==> src/rtl/knn_pkg.sv <==
// knn_pkg
// Shared definitions for the KNN accelerator control slice.
//   knn_state_t      : 3-bit controller state encoding (codes 4-7 unused)
//   KNN_N_TRAIN      : default number of train points held in memory
//   KNN_SORT_CYCLES  : default length of one sort sweep in cycles
//   TYPE_TRAIN/TEST  : values of the input data-type bit
package knn_pkg;

  typedef enum logic [2:0] {
    ST_IDLE = 3'd0,
    ST_ARM  = 3'd1,
    ST_SORT = 3'd2,
    ST_DONE = 3'd3
  } knn_state_t;

  localparam int KNN_N_TRAIN     = 128;
  localparam int KNN_SORT_CYCLES = 32;

  localparam logic TYPE_TRAIN = 1'b0;
  localparam logic TYPE_TEST  = 1'b1;

endpackage

==> src/rtl/knn_sat_counter.sv <==
// knn_sat_counter
// Up-counter that stops at MAX; a clear request wins over an increment.
// Ports:
//   clk   : clock, rising edge
//   rst   : asynchronous active-high reset, count returns to 0
//   inc   : advance by one unless already at MAX
//   clr   : return to 0 (priority over inc)
//   count : current value
module knn_sat_counter #(
  parameter int WIDTH = 8,
  parameter int MAX   = 255
) (
  input  logic             clk,
  input  logic             rst,
  input  logic             inc,
  input  logic             clr,
  output logic [WIDTH-1:0] count
);

  localparam logic [WIDTH-1:0] MAX_V = WIDTH'(MAX);

  // Count register: clear first, then saturating increment.
  always_ff @(posedge clk or posedge rst) begin
    if (rst) begin
      count <= '0;
    end else if (clr) begin
      count <= '0;
    end else if (inc && (count != MAX_V)) begin
      count <= count + WIDTH'(1);
    end
  end

endmodule

==> src/rtl/knn_seq_ctrl.sv <==
// knn_seq_ctrl
// Sequencing controller for the KNN accelerator. Loads train points into
// memory, captures the test point, then runs a fixed-length cyclic sort
// sweep over memory and presents the result until new input arrives.
// Ports:
//   clk, rst                 : clock (rising edge), async active-high reset
//   i_valid, i_data_type     : input word strobe and kind (0 train, 1 test)
//   i_train_points_update    : discard the train set (DONE only)
//   i_abort                  : abandon the running search (ARM/SORT only)
//   o_ready, o_drop          : word accepted / word ignored while busy
//   o_wr_rq, o_wr_source     : train memory write and its source (1 = sort)
//   o_wr_test_point_en       : load the test-point register
//   o_sorting_indication     : a sort cycle is active
//   o_clr_smallest_data_regs : clear the sorter result registers
//   o_valid, o_busy          : result valid (DONE) / search running (ARM, SORT)
//   o_current_state          : raw state code
//   o_train_count            : train points received, saturating at N_TRAIN
//   o_sort_count             : sort cycles elapsed in the current sweep
module knn_seq_ctrl
  import knn_pkg::*;
#(
  parameter int N_TRAIN     = KNN_N_TRAIN,
  parameter int SORT_CYCLES = KNN_SORT_CYCLES,
  parameter int CNT_W       = $clog2(N_TRAIN + 1),
  parameter int SRT_W       = $clog2(SORT_CYCLES + 1)
) (
  input  logic             clk,
  input  logic             rst,
  input  logic             i_valid,
  input  logic             i_data_type,
  input  logic             i_train_points_update,
  input  logic             i_abort,
  output logic             o_ready,
  output logic             o_drop,
  output logic             o_wr_rq,
  output logic             o_wr_source,
  output logic             o_wr_test_point_en,
  output logic             o_sorting_indication,
  output logic             o_clr_smallest_data_regs,
  output logic             o_valid,
  output logic             o_busy,
  output logic [2:0]       o_current_state,
  output logic [CNT_W-1:0] o_train_count,
  output logic [SRT_W-1:0] o_sort_count
);

  localparam logic [CNT_W-1:0] TRAIN_FULL = CNT_W'(N_TRAIN);
  localparam logic [CNT_W-1:0] TRAIN_LAST = CNT_W'(N_TRAIN - 1);
  localparam logic [SRT_W-1:0] SORT_LAST  = SRT_W'(SORT_CYCLES - 1);

  knn_state_t       state;
  knn_state_t       next_state;
  logic             test_flag;
  logic [CNT_W-1:0] train_cnt;
  logic [SRT_W-1:0] sort_cnt;

  logic train_inc;
  logic train_clr;
  logic sort_inc;
  logic sort_clr;
  logic tf_set;
  logic tf_clr;
  logic is_test;
  logic full_now;
  logic full_after;

  assign is_test    = (i_data_type == TYPE_TEST);
  // "Full after this cycle" lets the last train word trigger ARM directly
  // when the test point was captured before the train set completed.
  assign full_now   = (train_cnt == TRAIN_FULL);
  assign full_after = full_now || (train_cnt == TRAIN_LAST);

  knn_sat_counter #(
    .WIDTH (CNT_W),
    .MAX   (N_TRAIN)
  ) u_train_cnt (
    .clk   (clk),
    .rst   (rst),
    .inc   (train_inc),
    .clr   (train_clr),
    .count (train_cnt)
  );

  knn_sat_counter #(
    .WIDTH (SRT_W),
    .MAX   (SORT_CYCLES)
  ) u_sort_cnt (
    .clk   (clk),
    .rst   (rst),
    .inc   (sort_inc),
    .clr   (sort_clr),
    .count (sort_cnt)
  );

  // Next-state decode plus all control outputs. Outputs are combinational
  // from state, counters and inputs so the datapath sees them in the same
  // cycle the word is presented.
  always_comb begin
    next_state               = state;
    train_inc                = 1'b0;
    train_clr                = 1'b0;
    sort_inc                 = 1'b0;
    sort_clr                 = 1'b0;
    tf_set                   = 1'b0;
    tf_clr                   = 1'b0;
    o_ready                  = 1'b0;
    o_wr_rq                  = 1'b0;
    o_wr_source              = 1'b0;
    o_wr_test_point_en       = 1'b0;
    o_sorting_indication     = 1'b0;
    o_clr_smallest_data_regs = 1'b0;
    o_valid                  = 1'b0;
    o_busy                   = 1'b0;

    case (state)
      ST_IDLE: begin
        o_ready = 1'b1;
        if (i_valid) begin
          if (is_test) begin
            o_wr_test_point_en = 1'b1;
            tf_set             = 1'b1;
            if (full_now) begin
              next_state = ST_ARM;
            end
          end else begin
            // Writes continue once full; the counter simply holds.
            o_wr_rq   = 1'b1;
            train_inc = 1'b1;
            if (full_after && test_flag) begin
              next_state = ST_ARM;
            end
          end
        end
      end

      ST_ARM: begin
        o_busy                   = 1'b1;
        o_clr_smallest_data_regs = 1'b1;
        sort_clr                 = 1'b1;
        if (i_abort) begin
          tf_clr     = 1'b1;
          next_state = ST_IDLE;
        end else begin
          next_state = ST_SORT;
        end
      end

      ST_SORT: begin
        o_busy = 1'b1;
        if (i_abort) begin
          o_clr_smallest_data_regs = 1'b1;
          sort_clr                 = 1'b1;
          tf_clr                   = 1'b1;
          next_state               = ST_IDLE;
        end else begin
          o_wr_rq              = 1'b1;
          o_wr_source          = 1'b1;
          o_sorting_indication = 1'b1;
          if (sort_cnt == SORT_LAST) begin
            sort_clr   = 1'b1;
            next_state = ST_DONE;
          end else begin
            sort_inc = 1'b1;
          end
        end
      end

      ST_DONE: begin
        o_ready = 1'b1;
        o_valid = 1'b1;
        if (i_train_points_update) begin
          o_clr_smallest_data_regs = 1'b1;
          train_clr                = 1'b1;
          tf_clr                   = 1'b1;
          next_state               = ST_IDLE;
          // A test word arriving with the update starts the new train set
          // with its test point already in place.
          if (i_valid && is_test) begin
            o_wr_test_point_en = 1'b1;
            tf_set             = 1'b1;
          end
        end else if (i_valid && is_test) begin
          o_wr_test_point_en = 1'b1;
          next_state         = ST_ARM;
        end else if (i_valid) begin
          o_wr_rq    = 1'b1;
          next_state = ST_ARM;
        end
      end

      default: begin
        next_state = ST_IDLE;
      end
    endcase
  end

  // Ignored words are flagged rather than silently lost.
  assign o_drop          = i_valid && !o_ready;
  assign o_current_state = state;
  assign o_train_count   = train_cnt;
  assign o_sort_count    = sort_cnt;

  // State and test-flag register. Setting the flag wins over clearing it so
  // an update-with-test-word in DONE leaves the flag set.
  always_ff @(posedge clk or posedge rst) begin
    if (rst) begin
      state     <= ST_IDLE;
      test_flag <= 1'b0;
    end else begin
      state <= next_state;
      if (tf_set) begin
        test_flag <= 1'b1;
      end else if (tf_clr) begin
        test_flag <= 1'b0;
      end
    end
  end

endmodule
==> config.mk <==
export PLATFORM = ihp-sg13g2
export DESIGN_NAME = knn_seq_ctrl
export DESIGN_NICKNAME = d
export VERILOG_FILES = /design/src/rtl/knn_pkg.sv /design/src/rtl/knn_sat_counter.sv /design/src/rtl/knn_seq_ctrl.sv
export SDC_FILE = /design/constraint.sdc
export NUM_CORES = 1
export LEC_CHECK = 0
export ABC_AREA = 1
export BUFFER_PORTS_ARGS = -buffer_cell sg13g2_buf_2
export CAP_MARGIN = 10
export CORE_MARGIN = 20
export CORE_UTILIZATION = 54
export DETAILED_ROUTE_END_ITERATION = 6
export PLACE_DENSITY = 0.89
export SYNTH_ARGS = -nofsm -noshare
export SYNTH_HDL_FRONTEND = slang
export SYNTH_HIERARCHICAL = 1
export SYNTH_SLANG_ARGS = --single-unit
export TNS_END_PERCENT = 5
==> constraint.sdc <==
create_clock -name clk -period 1.2 [get_ports clk]
set_input_delay 0.18 -clock clk [delete_from_list [all_inputs] [get_ports clk]]
set_output_delay 0.18 -clock clk [all_outputs]
set_load 0.02 [all_outputs]
==> reports/qor.yml, run 1 <==
run_status:
  status: "complete, no violations"
sta:
  period_minus_slack_ps: 1100
  worstMarginPinSlew_ps: 230
  setup_tns_ps: 0
  hold_viol: 0
  grt_setup_unrepaired: "false"
  slew_violations: 0
  period_share: 0.915
  slew_headroom: 0.908
  setup_violations: 0
  drv_fanout: 0
  fin_ws_ps: 102
  finClkSkew_ps: 5.91
  clock.fmax_ghz: 0.911
setup_path:
  cp.depth: 8
  critPathMaxFanout: 5
  path_buf_inv: 3
  cp.arrival_ps: 1160
  ff2ff_path_depth: 8
  cp_top_family: "simple AND/OR/NAND/NOR gates"
  required_ps: 1260
  worst_path_most_repeated_cell: "inv_1"
  critPathLaunchType: "flip-flop"
  worst-setup-path-type: "reg -> reg"
  critical-path-max-stage-delay_ps: 230
  crit_chain: "inv_1 -> nor3_2 -> nand2_2 -> inv_1 -> nand3_1 -> inv_1 -> a21oi_1 -> nor3_2"
  cp-end-kind: "flip-flop"
  cpMaxStageDelayCell: "dfrbpq_2"
clock_tree:
  cts_inserted_buffers: 5
  cts_max_level: 2
  cts.path.max_buffers: 2
  cts-root-buf: "buf_2"
  clock_latency_ps: 190
  cts_sinks: 17
  cts_tree: "built"
  clk_pin_slew_ps: 60
yosys:
  synth_area_leaders: "dfrbpq_1, nand2_1, nor2_1, nand2_2, nand3_1"
  synth-warning-count: 5
  yosysUniqueCellTypes: 23
  syn-instance-count: 170
  ys_seq_area_frac: 0.390
  yosysTopAreaCellShare: 0.390
  syn_nets: 176
  synth_common_cells: "nand2_1, inv_1, nor2_1"
  synth.most_common_cell: "nand2_1"
  avgSynthCellArea_um2: 12.6
  ys_seq_elements: 17
  synth_area_um2: 2130
  synth_largest_area_cell: "dfrbpq_1"
  synth_top_flop_cell: "dfrbpq_1"
placement:
  io_buffers: 30
  dp_slack_ps: 43.0
  gp_congestion: 0.534
  hpwl_mm: 3.65
  dp_cells: 203
drt:
  wl_per_cell_um: 21.0
  drtAntennaViolNets: 0
  routed_wl_mm: 4.47
  drt_drc_violations_left: 0
  drt_iter0_markers: 76
  vias: 1201
  viasPerCell: 5.64
  first_pass_iters: 4
global_routing:
  antenna_found_initial: 0
  gr-total-overflow: 0
  grt_pass1_vias: 1153
  grt_max_degree: 9
  grt_use_total: 0.0597
  grt_pass1_wl_mm: 7.02
finish:
  nets: 218
  drive_above_1_share: 0.343
  final_cells: 213
  area_delta_synth_final_pct: 17.9
  diodes: 0
floorplan:
  die_w_um: 103
  num_tap_cells: 0
  start_util: 0.603
  die_h_um: 103
  placement_rows: 15
  dieArea_um2: 10600
  io_pins: 32
  core_um2: 3540
pwr:
  leakagePower_nw: 78.0
  power_density_nw_per_um2: 852
  ir_drop_v: 0.0102
run:
  cap_violations: 0
min_path:
  hold_path.class: "in -> reg"
  whs_path_depth: 3
-- through the flow --
stage / power, mW / utilization / cell area, um^2 / hold slack (ps)
after floorplan: 1.60 / - / 2130 / 279
after global placement: 1.88 / 0.686 / 2430 / 294
after detailed placement: 1.92 / 0.686 / 2430 / 300
after CTS: 2.14 / 0.706 / 2500 / 185
after global routing: 2.26 / 0.711 / 2510 / 183
final: 2.14 / 0.711 / 2510 / 193
-- layer usage --
layer	track usage	wire, um	vias up
Metal4	0.000909	230	0
Metal3	0.0916	1930	46
Metal1	-	-	630
Metal5	0	0	-
Metal2	0.155	2300	525
-- power by group --
group	switching (mW)	internal, mW
logic	0.554	0.306
clock network	0.131	0.0903
registers	0.111	0.952
-- state kept, by name, summed over array words and instances, names as in the netlist --
register	count
test_flag	1
u_train_cnt/count	8
u_sort_cnt/count	6
o_current_state	2
-- logic make-up (layout without fill, tap and decap cells) --
group / count (synthesis) / after routing / share of synthesized area
AND/OR/NAND/NOR: 104 / 104 / 0.434
buffers and inverters: 31 / 74 / 0.0910
flip-flops: 17 / 17 / 0.390
AO/OA/AOI/OAI: 16 / 16 / 0.0748
other: 1 / 1 / 0.00340
XOR/XNOR: 1 / 1 / 0.00680
-- placed cells by master (no fill, tap or decap), drive strengths merged --
cell type / netlist / final
dfrbpq: 17 / 17
tielo: 1 / 1
o21ai: 5 / 5
buf: 2 / 42
nand2b: 4 / 4
a21o: 1 / 1
nor3: 8 / 8
nand4: 4 / 4
or2: 2 / 2
xnor2: 1 / 1
nand2: 39 / 39
nor2: 27 / 27
nand3: 14 / 14
inv: 29 / 32
nor2b: 6 / 6
a21oi: 10 / 10
-- worst min-delay path, delay by kind of cell --
kind,cells,cell delay [ps]
buffers and inverters,1,80
and+or+nand+nor,1,50
AOI/OAI and AO/OA,1,40
-- what timing repair did --
item,4_1_cts,5_1_grt
endpoints found under the setup margin,1,4
hold endpoints to repair,0,0
hold buffers,0,0
pin swaps,1,1
cloned,0,0
resized for setup,0,4
setup buffers,1,1
-- final timing paths --
kind                                                     start                                to  slack [ps]
max in group asynchronous                                  rst  u_train_cnt/count[7]$_DFFE_PP0P_         770
worst max register to register  o_current_state[1]$_DFFE_PP0P_   u_sort_cnt/count[3]$_DFFE_PP0P_         100
worst max-delay path            o_current_state[1]$_DFFE_PP0P_   u_sort_cnt/count[3]$_DFFE_PP0P_         100
worst min-delay path                                   i_valid             test_flag$_DFFE_PP0P_         190
min in group asynchronous                                  rst    o_current_state[1]$_DFFE_PP0P_         270
worst min register to register           test_flag$_DFFE_PP0P_             test_flag$_DFFE_PP0P_         320
-- area by class of cell --
class,count,area [um^2]
Multi-Input combinational cell,121,1110
Fill cell,170,1020
Sequential cell,17,836
Timing Repair Buffer,37,323
Inverter,29,180
Clock buffer,5,45.4
Clock inverter,3,16.3
Tie cell,1,7.26
Note: power is estimated with default switching activity, not from simulation.
==> inputs of run 2 (changes only) <==
--- a/config.mk
+++ b/config.mk
@@ -8,10 +8,12 @@
 export ABC_AREA = 1
 export BUFFER_PORTS_ARGS = -buffer_cell sg13g2_buf_2
 export CAP_MARGIN = 10
+export CELL_PAD_IN_SITES_DETAIL_PLACEMENT = 0
+export CELL_PAD_IN_SITES_GLOBAL_PLACEMENT = 1
 export CORE_MARGIN = 20
-export CORE_UTILIZATION = 54
+export CORE_UTILIZATION = 43
 export DETAILED_ROUTE_END_ITERATION = 6
-export PLACE_DENSITY = 0.89
+export PLACE_DENSITY = 0.93
 export SYNTH_ARGS = -nofsm -noshare
 export SYNTH_HDL_FRONTEND = slang
 export SYNTH_HIERARCHICAL = 1
==> constraint.sdc (replaced) <==
create_clock -name clk -period 1.28 [get_ports clk]
set_input_delay 0.192 -clock clk [delete_from_list [all_inputs] [get_ports clk]]
set_output_delay 0.192 -clock clk [all_outputs]
set_load 0.02 [all_outputs]
==> run 2 against run 1 <==
Against the previous run:
- clock-buffer cell count did not move
- sequential cell count did not move
- die area rose by 15%
- power fell by 4.1%
- hold slack improved by 36 ps
- clock power rose by 20%
- sequential share of layout area barely moved
- combinational power fell by 10%
- core utilization fell by 15 points
- register-to-register slack improved by 50 ps
- setup slack improved by 38 ps
- clock skew fell by 3.8 ps
- largest cell class unchanged
==> reports/qor.yml, run 2 (synthesis gave the netlist of run 1 again) <==
global_routing:
  antenna_found_initial: 0
  grt_max_degree: 9
  grt_pass1_wl_mm: 7.00
  gr-total-overflow: 0
  grt_pass1_vias: 1153
  grt_use_total: 0.0522
setup_path:
  worst_path_most_repeated_cell: "inv_1"
  cp_top_family: "buffers and inverters"
  cp-end-kind: "output pin"
  r2r_setup_slack_ps: 150
  cpMaxStageDelayCell: "dfrbpq_1"
  reg2reg_from: "o_current_state[1]$_DFFE_PP0P_"
  cp.arrival_ps: 950
  crit_chain: "inv_1 -> nor3_2 -> buf_1 -> inv_1 -> nand2_1 -> inv_1 -> buf_2"
  critPathMaxFanout: 5
  required_ps: 1090
  critical-path-max-stage-delay_ps: 240
  critPathLaunchType: "flip-flop"
  worst-setup-path-type: "reg -> out"
  rr_endpoint: "u_train_cnt/count[4]$_DFFE_PP0P_"
  path_buf_inv: 5
  cp-startpoint: "o_current_state[1]$_DFFE_PP0P_"
  ff2ff_path_depth: 9
sta:
  slew_headroom: 0.900
  setup_violations: 0
  hold_viol: 0
  clock.fmax_ghz: 0.877
  slew_violations: 0
  period_share: 0.891
  hold_slack_ps: 229
  drv_fanout: 0
  period_minus_slack_ps: 1140
  finClkSkew_ps: 2.09
  worstMarginPinSlew_ps: 250
drt:
  viasPerCell: 5.63
  vias: 1182
  wirelength_metal2_mm: 2.33
  drt_iter0_markers: 75
  routed_wl_mm: 4.35
  drtAntennaViolNets: 0
  drt_drc_violations_left: 0
  wl_metal4_um: 250
  wl_per_cell_um: 20.7
  first_pass_iters: 4
  wl_metal3_mm: 1.76
min_path:
  hold_path.class: "in -> reg"
  hold_start: "i_data_type"
  whs_path_depth: 3
  holdPathEnd: "test_flag$_DFFE_PP0P_"
floorplan:
  placement_rows: 17
  dieArea_um2: 12200
  die_w_um: 110
  num_tap_cells: 0
  io_pins: 32
  start_util: 0.474
  core_um2: 4500
  die_h_um: 110
clock_tree:
  cts_max_level: 2
  clock_latency_ps: 180
  cts_inserted_buffers: 5
  cts-root-buf: "buf_4"
  cts.path.max_buffers: 2
  cts_sinks: 17
  clk_pin_slew_ps: 30
  cts_hold_buffers: 0
  cts_tree: "built"
pwr:
  leakagePower_nw: 135
  power_density_nw_per_um2: 819
  ir_drop_v: 0.00530
placement:
  gp_congestion: 0.494
  io_buffers: 30
  hpwl_mm: 3.63
  dp_cells: 201
run:
  cap_violations: 0
finish:
  diodes: 0
  area_delta_synth_final_pct: 17.7
  multi_input_area_um2: 1100
  nFillCells: 273
  final_cells: 210
  regMostFlops: "u_train_cnt/count"
  nets: 215
  seqCellArea_um2: 835
  layout_common_cells: "buf_2, nand2_1, inv_1"
  drive_above_1_share: 0.333
  final_common_cell: "buf_2"
  largest_reg_flops: 8
run_status:
  status: "complete, no violations"
==> run 2: changes by cell type in the layout (fill, tap and decap cells not counted), sizes merged <==
cell and delta:
buf -3
==> run 2: final cells by class <==
| type | instances | area share |
|---|---|---|
| tie cells | 1 | 0.00289 |
| clock inverters | 3 | 0.00650 |
| flip-flops and latches | 17 | 0.332 |
| repair buffers | 34 | 0.120 |
| clock buffers | 5 | 0.0289 |
| inverters | 29 | 0.0715 |
| multi-input cells | 121 | 0.438 |
==> run 2: metal layers <==
metal	part of all wire	GRT usage
Metal2	0.54	0.143
Metal3	0.41	0.0744
Metal4	0.057	0
Metal5	0	0
==> run 2: through the flow <==
| step | instance area [um^2] | setup slack (ps) | util | setup TNS [ps] | power, mW |
|---|---|---|---|---|---|
| after CTS | 2500 | 114 | 0.556 | 0 | 2.07 |
| after floorplan | 2130 | 140 | - | 0 | 1.50 |
| after global routing | 2510 | -14.8 | 0.558 | -14.8 | 2.18 |
| after global placement | 2410 | 203 | 0.536 | 0 | 1.77 |
| after detailed placement | 2410 | 142 | 0.536 | 0 | 1.80 |
| final | 2510 | 140 | 0.558 | 0 | 2.06 |
==> run 2: how the worst max path moves through the flow <==
| stage | end | slack (ps) | cells after the start |
|---|---|---|---|
| 2_1_floorplan | u_sort_cnt/count[3]$_DFFE_PP0P_ | 140 | 8 |
| 3_3_place_gp | u_train_cnt/count[4]$_DFFE_PP0P_ | 200 | 10 |
| 3_5_place_dp | u_train_cnt/count[4]$_DFFE_PP0P_ | 140 | 9 |
| 4_1_cts | o_wr_test_point_en | 110 | 5 |
| 5_1_grt | u_train_cnt/count[4]$_DFFE_PP0P_ | -10 | 9 |
| 6_report | o_clr_smallest_data_regs | 140 | 7 |
==> run 2: timing repair <==
item | 4_1_cts | 5_1_grt
setup endpoints to repair | 0 | 1
endpoints found under the hold margin | 0 | 0
gates resized for setup | 0 | 1
setup buffers | 0 | 1
==> run 2: report_power, final <==
part	switching, mW	total (mW)	internal, mW
registers	0.122	1.02	0.894
clock network	0.116	0.266	0.150
logic	0.494	0.774	0.280
total	0.732	2.06	1.32
==> run 2: tightest hold or removal path, stage by stage <==
cell	delay (ps)
buf_2	70
nand3_1	50
o21ai_1	60
==> inputs of run 3 (changes only) <==
--- a/config.mk
+++ b/config.mk
@@ -11,9 +11,9 @@
 export CELL_PAD_IN_SITES_DETAIL_PLACEMENT = 0
 export CELL_PAD_IN_SITES_GLOBAL_PLACEMENT = 1
 export CORE_MARGIN = 20
-export CORE_UTILIZATION = 43
+export CORE_UTILIZATION = 42
 export DETAILED_ROUTE_END_ITERATION = 6
-export PLACE_DENSITY = 0.93
+export PLACE_DENSITY = 0.92
 export SYNTH_ARGS = -nofsm -noshare
 export SYNTH_HDL_FRONTEND = slang
 export SYNTH_HIERARCHICAL = 1
==> run 3 against run 2 <==
Against the previous run:
- sequential power is essentially flat
- clock-buffer cell count did not move
- die area rose by 1.5%
- hold slack got worse by 23 ps
- sequential cell count stayed put
- final cell count is 0.48% lower
- core utilization is 4.0 points lower
- sequential share of layout area barely moved
- register-to-register slack worse by 70 ps
- global-route usage grew 0.074 points
- wire length grew 1.4%
==> reports/qor.yml, run 3 (synthesis gave the netlist of run 1 again) <==
global_routing:
  grt_max_degree: 9
  gr-total-overflow: 0
  grt_pass1_wl_mm: 7.34
  grt_pass1_vias: 1158
  grt_use_total: 0.0529
  antenna_found_initial: 0
pwr:
  power_frac_clock: 0.134
  power_density_nw_per_um2: 826
  pwr-share-seq: 0.492
  combPwrFrac: 0.374
  sw_frac_of_total: 0.362
  intPower_mw: 1.32
  p_sw_uw: 748
  ir_drop_v: 0.0105
  leakagePower_nw: 151
sta:
  setup_violations: 0
  drv_fanout: 0
  slew_violations: 0
  worstMarginPinSlew_ps: 269
  period_minus_slack_ps: 1200
  finClkSkew_ps: 3.17
  grt_setup_unrepaired: "false"
  period_share: 0.936
  slew_headroom: 0.893
  clock.fmax_ghz: 0.835
  hold_viol: 0
  setup_tns_ps: 0
clock_tree:
  cts_inserted_buffers: 5
  cts_hold_buffers: 0
  cts_max_level: 2
  cts-root-buf: "buf_4"
  cts_setup_buffers: 0
  clock_latency_ps: 190
  clk_pin_slew_ps: 40
  ctsResizeCount: 0
  cts_tree: "built"
  cts.path.max_buffers: 2
  cts_sinks: 17
drt:
  drt_iter0_markers: 60
  wl_per_cell_um: 21.1
  viasPerCell: 5.64
  drt_drc_violations_left: 0
  routed_wl_mm: 4.41
  first_pass_iters: 4
  vias: 1179
  drtAntennaViolNets: 0
finish:
  multi_input_area_um2: 1100
  nets: 214
  final_common_cell: "buf_2"
  largest_reg_flops: 8
  final_util: 0.518
  regMostFlops: "u_train_cnt/count"
  diodes: 0
  layout_common_cells: "buf_2, nand2_1, inv_1"
  area_delta_synth_final_pct: 17.3
  nFillCells: 318
  drive_above_1_share: 0.330
  seqCellArea_um2: 833
floorplan:
  core_um2: 4830
  placement_rows: 18
  num_tap_cells: 0
  io_pins: 32
  die_w_um: 111
  die_h_um: 111
  dieArea_um2: 12400
  start_util: 0.441
setup_path:
  crit_chain: "nor2_2 -> inv_2 -> nor2_1 -> nand3_1 -> nor2_1 -> inv_1 -> nor2_1 -> o21ai_1 -> nor2_1"
  critical-path-max-stage-delay_ps: 240
  cp.arrival_ps: 1260
  critPathMaxFanout: 6
  required_ps: 1340
  critPathLaunchType: "flip-flop"
  worst_path_most_repeated_cell: "nor2_1"
  worst-setup-path-type: "reg -> reg"
  cpMaxStageDelayCell: "dfrbpq_1"
  cp-end-kind: "flip-flop"
run:
  cap_violations: 0
run_status:
  status: "complete, no violations"
placement:
  hpwl_mm: 3.70
  gp_congestion: 0.495
  io_buffers: 30
min_path:
  hold_path.class: "in -> reg"
## run 3: changes by cell type in the layout (fill, tap and decap cells not counted), sizes merged
cell  previous run  this run
buf             39        38
## run 3: worst paths after layout
check | to | start | slack [ps] | depth (start not counted)
min in group asynchronous | o_current_state[0]$_DFFE_PP0P_ | rst | 280 | 2
max | u_train_cnt/count[4]$_DFFE_PP0P_ | o_current_state[0]$_DFFE_PP0P_ | 80 | 9
min reg2reg | test_flag$_DFFE_PP0P_ | test_flag$_DFFE_PP0P_ | 300 | 2
min | test_flag$_DFFE_PP0P_ | i_data_type | 210 | 3
max in group asynchronous | u_train_cnt/count[7]$_DFFE_PP0P_ | rst | 830 | 2
max reg2reg | u_train_cnt/count[4]$_DFFE_PP0P_ | o_current_state[0]$_DFFE_PP0P_ | 80 | 9
## run 3: through the flow
| step | instance area, um^2 | hold WS (ps) | instances | setup slack (ps) | total power [mW] |
|---|---|---|---|---|---|
| finish | 2500 | 206 | 209 | 82.0 | 2.07 |
| global placement | 2410 | 294 | 201 | 197 | 1.77 |
| global route | 2500 | 205 | 209 | 5.34 | 2.20 |
| CTS | 2500 | 200 | 209 | 92.7 | 2.08 |
| detailed placement | 2410 | 291 | 201 | 116 | 1.80 |
| floorplan | 2130 | 279 | 170 | 140 | 1.50 |
## run 3: final cells by class
class                      instances  share of cell area
clock inverter                     3             0.00653
timing repair buffer              33               0.117
multi-input combinational        121               0.439
tie                                1             0.00290
sequential                        17               0.333
clock buffer                       5              0.0290
inverter                          29              0.0718
## run 3: power by group through the flow
stage                     Sequential, mW  Combinational (mW)  Clock [mW]
after floorplan                     1.05               0.449           0
after global placement              1.01               0.756           0
after detailed placement            1.02               0.775           0
after CTS                           1.01               0.777       0.288
after global routing                1.03               0.856       0.317
final                               1.02               0.773       0.278
## run 3: per-layer routing
metal	wire, um	global-route usage
Metal5	0	0
Metal4	94	0
Metal3	1620	0.0678
Metal2	2690	0.156
## run 3: critical path: cells and delay by family (launching register included)
kind | cells | cell delay, ps
simple gates | 6 | 620
flops | 1 | 240
buf+inv | 2 | 130
compound gates | 1 | 80
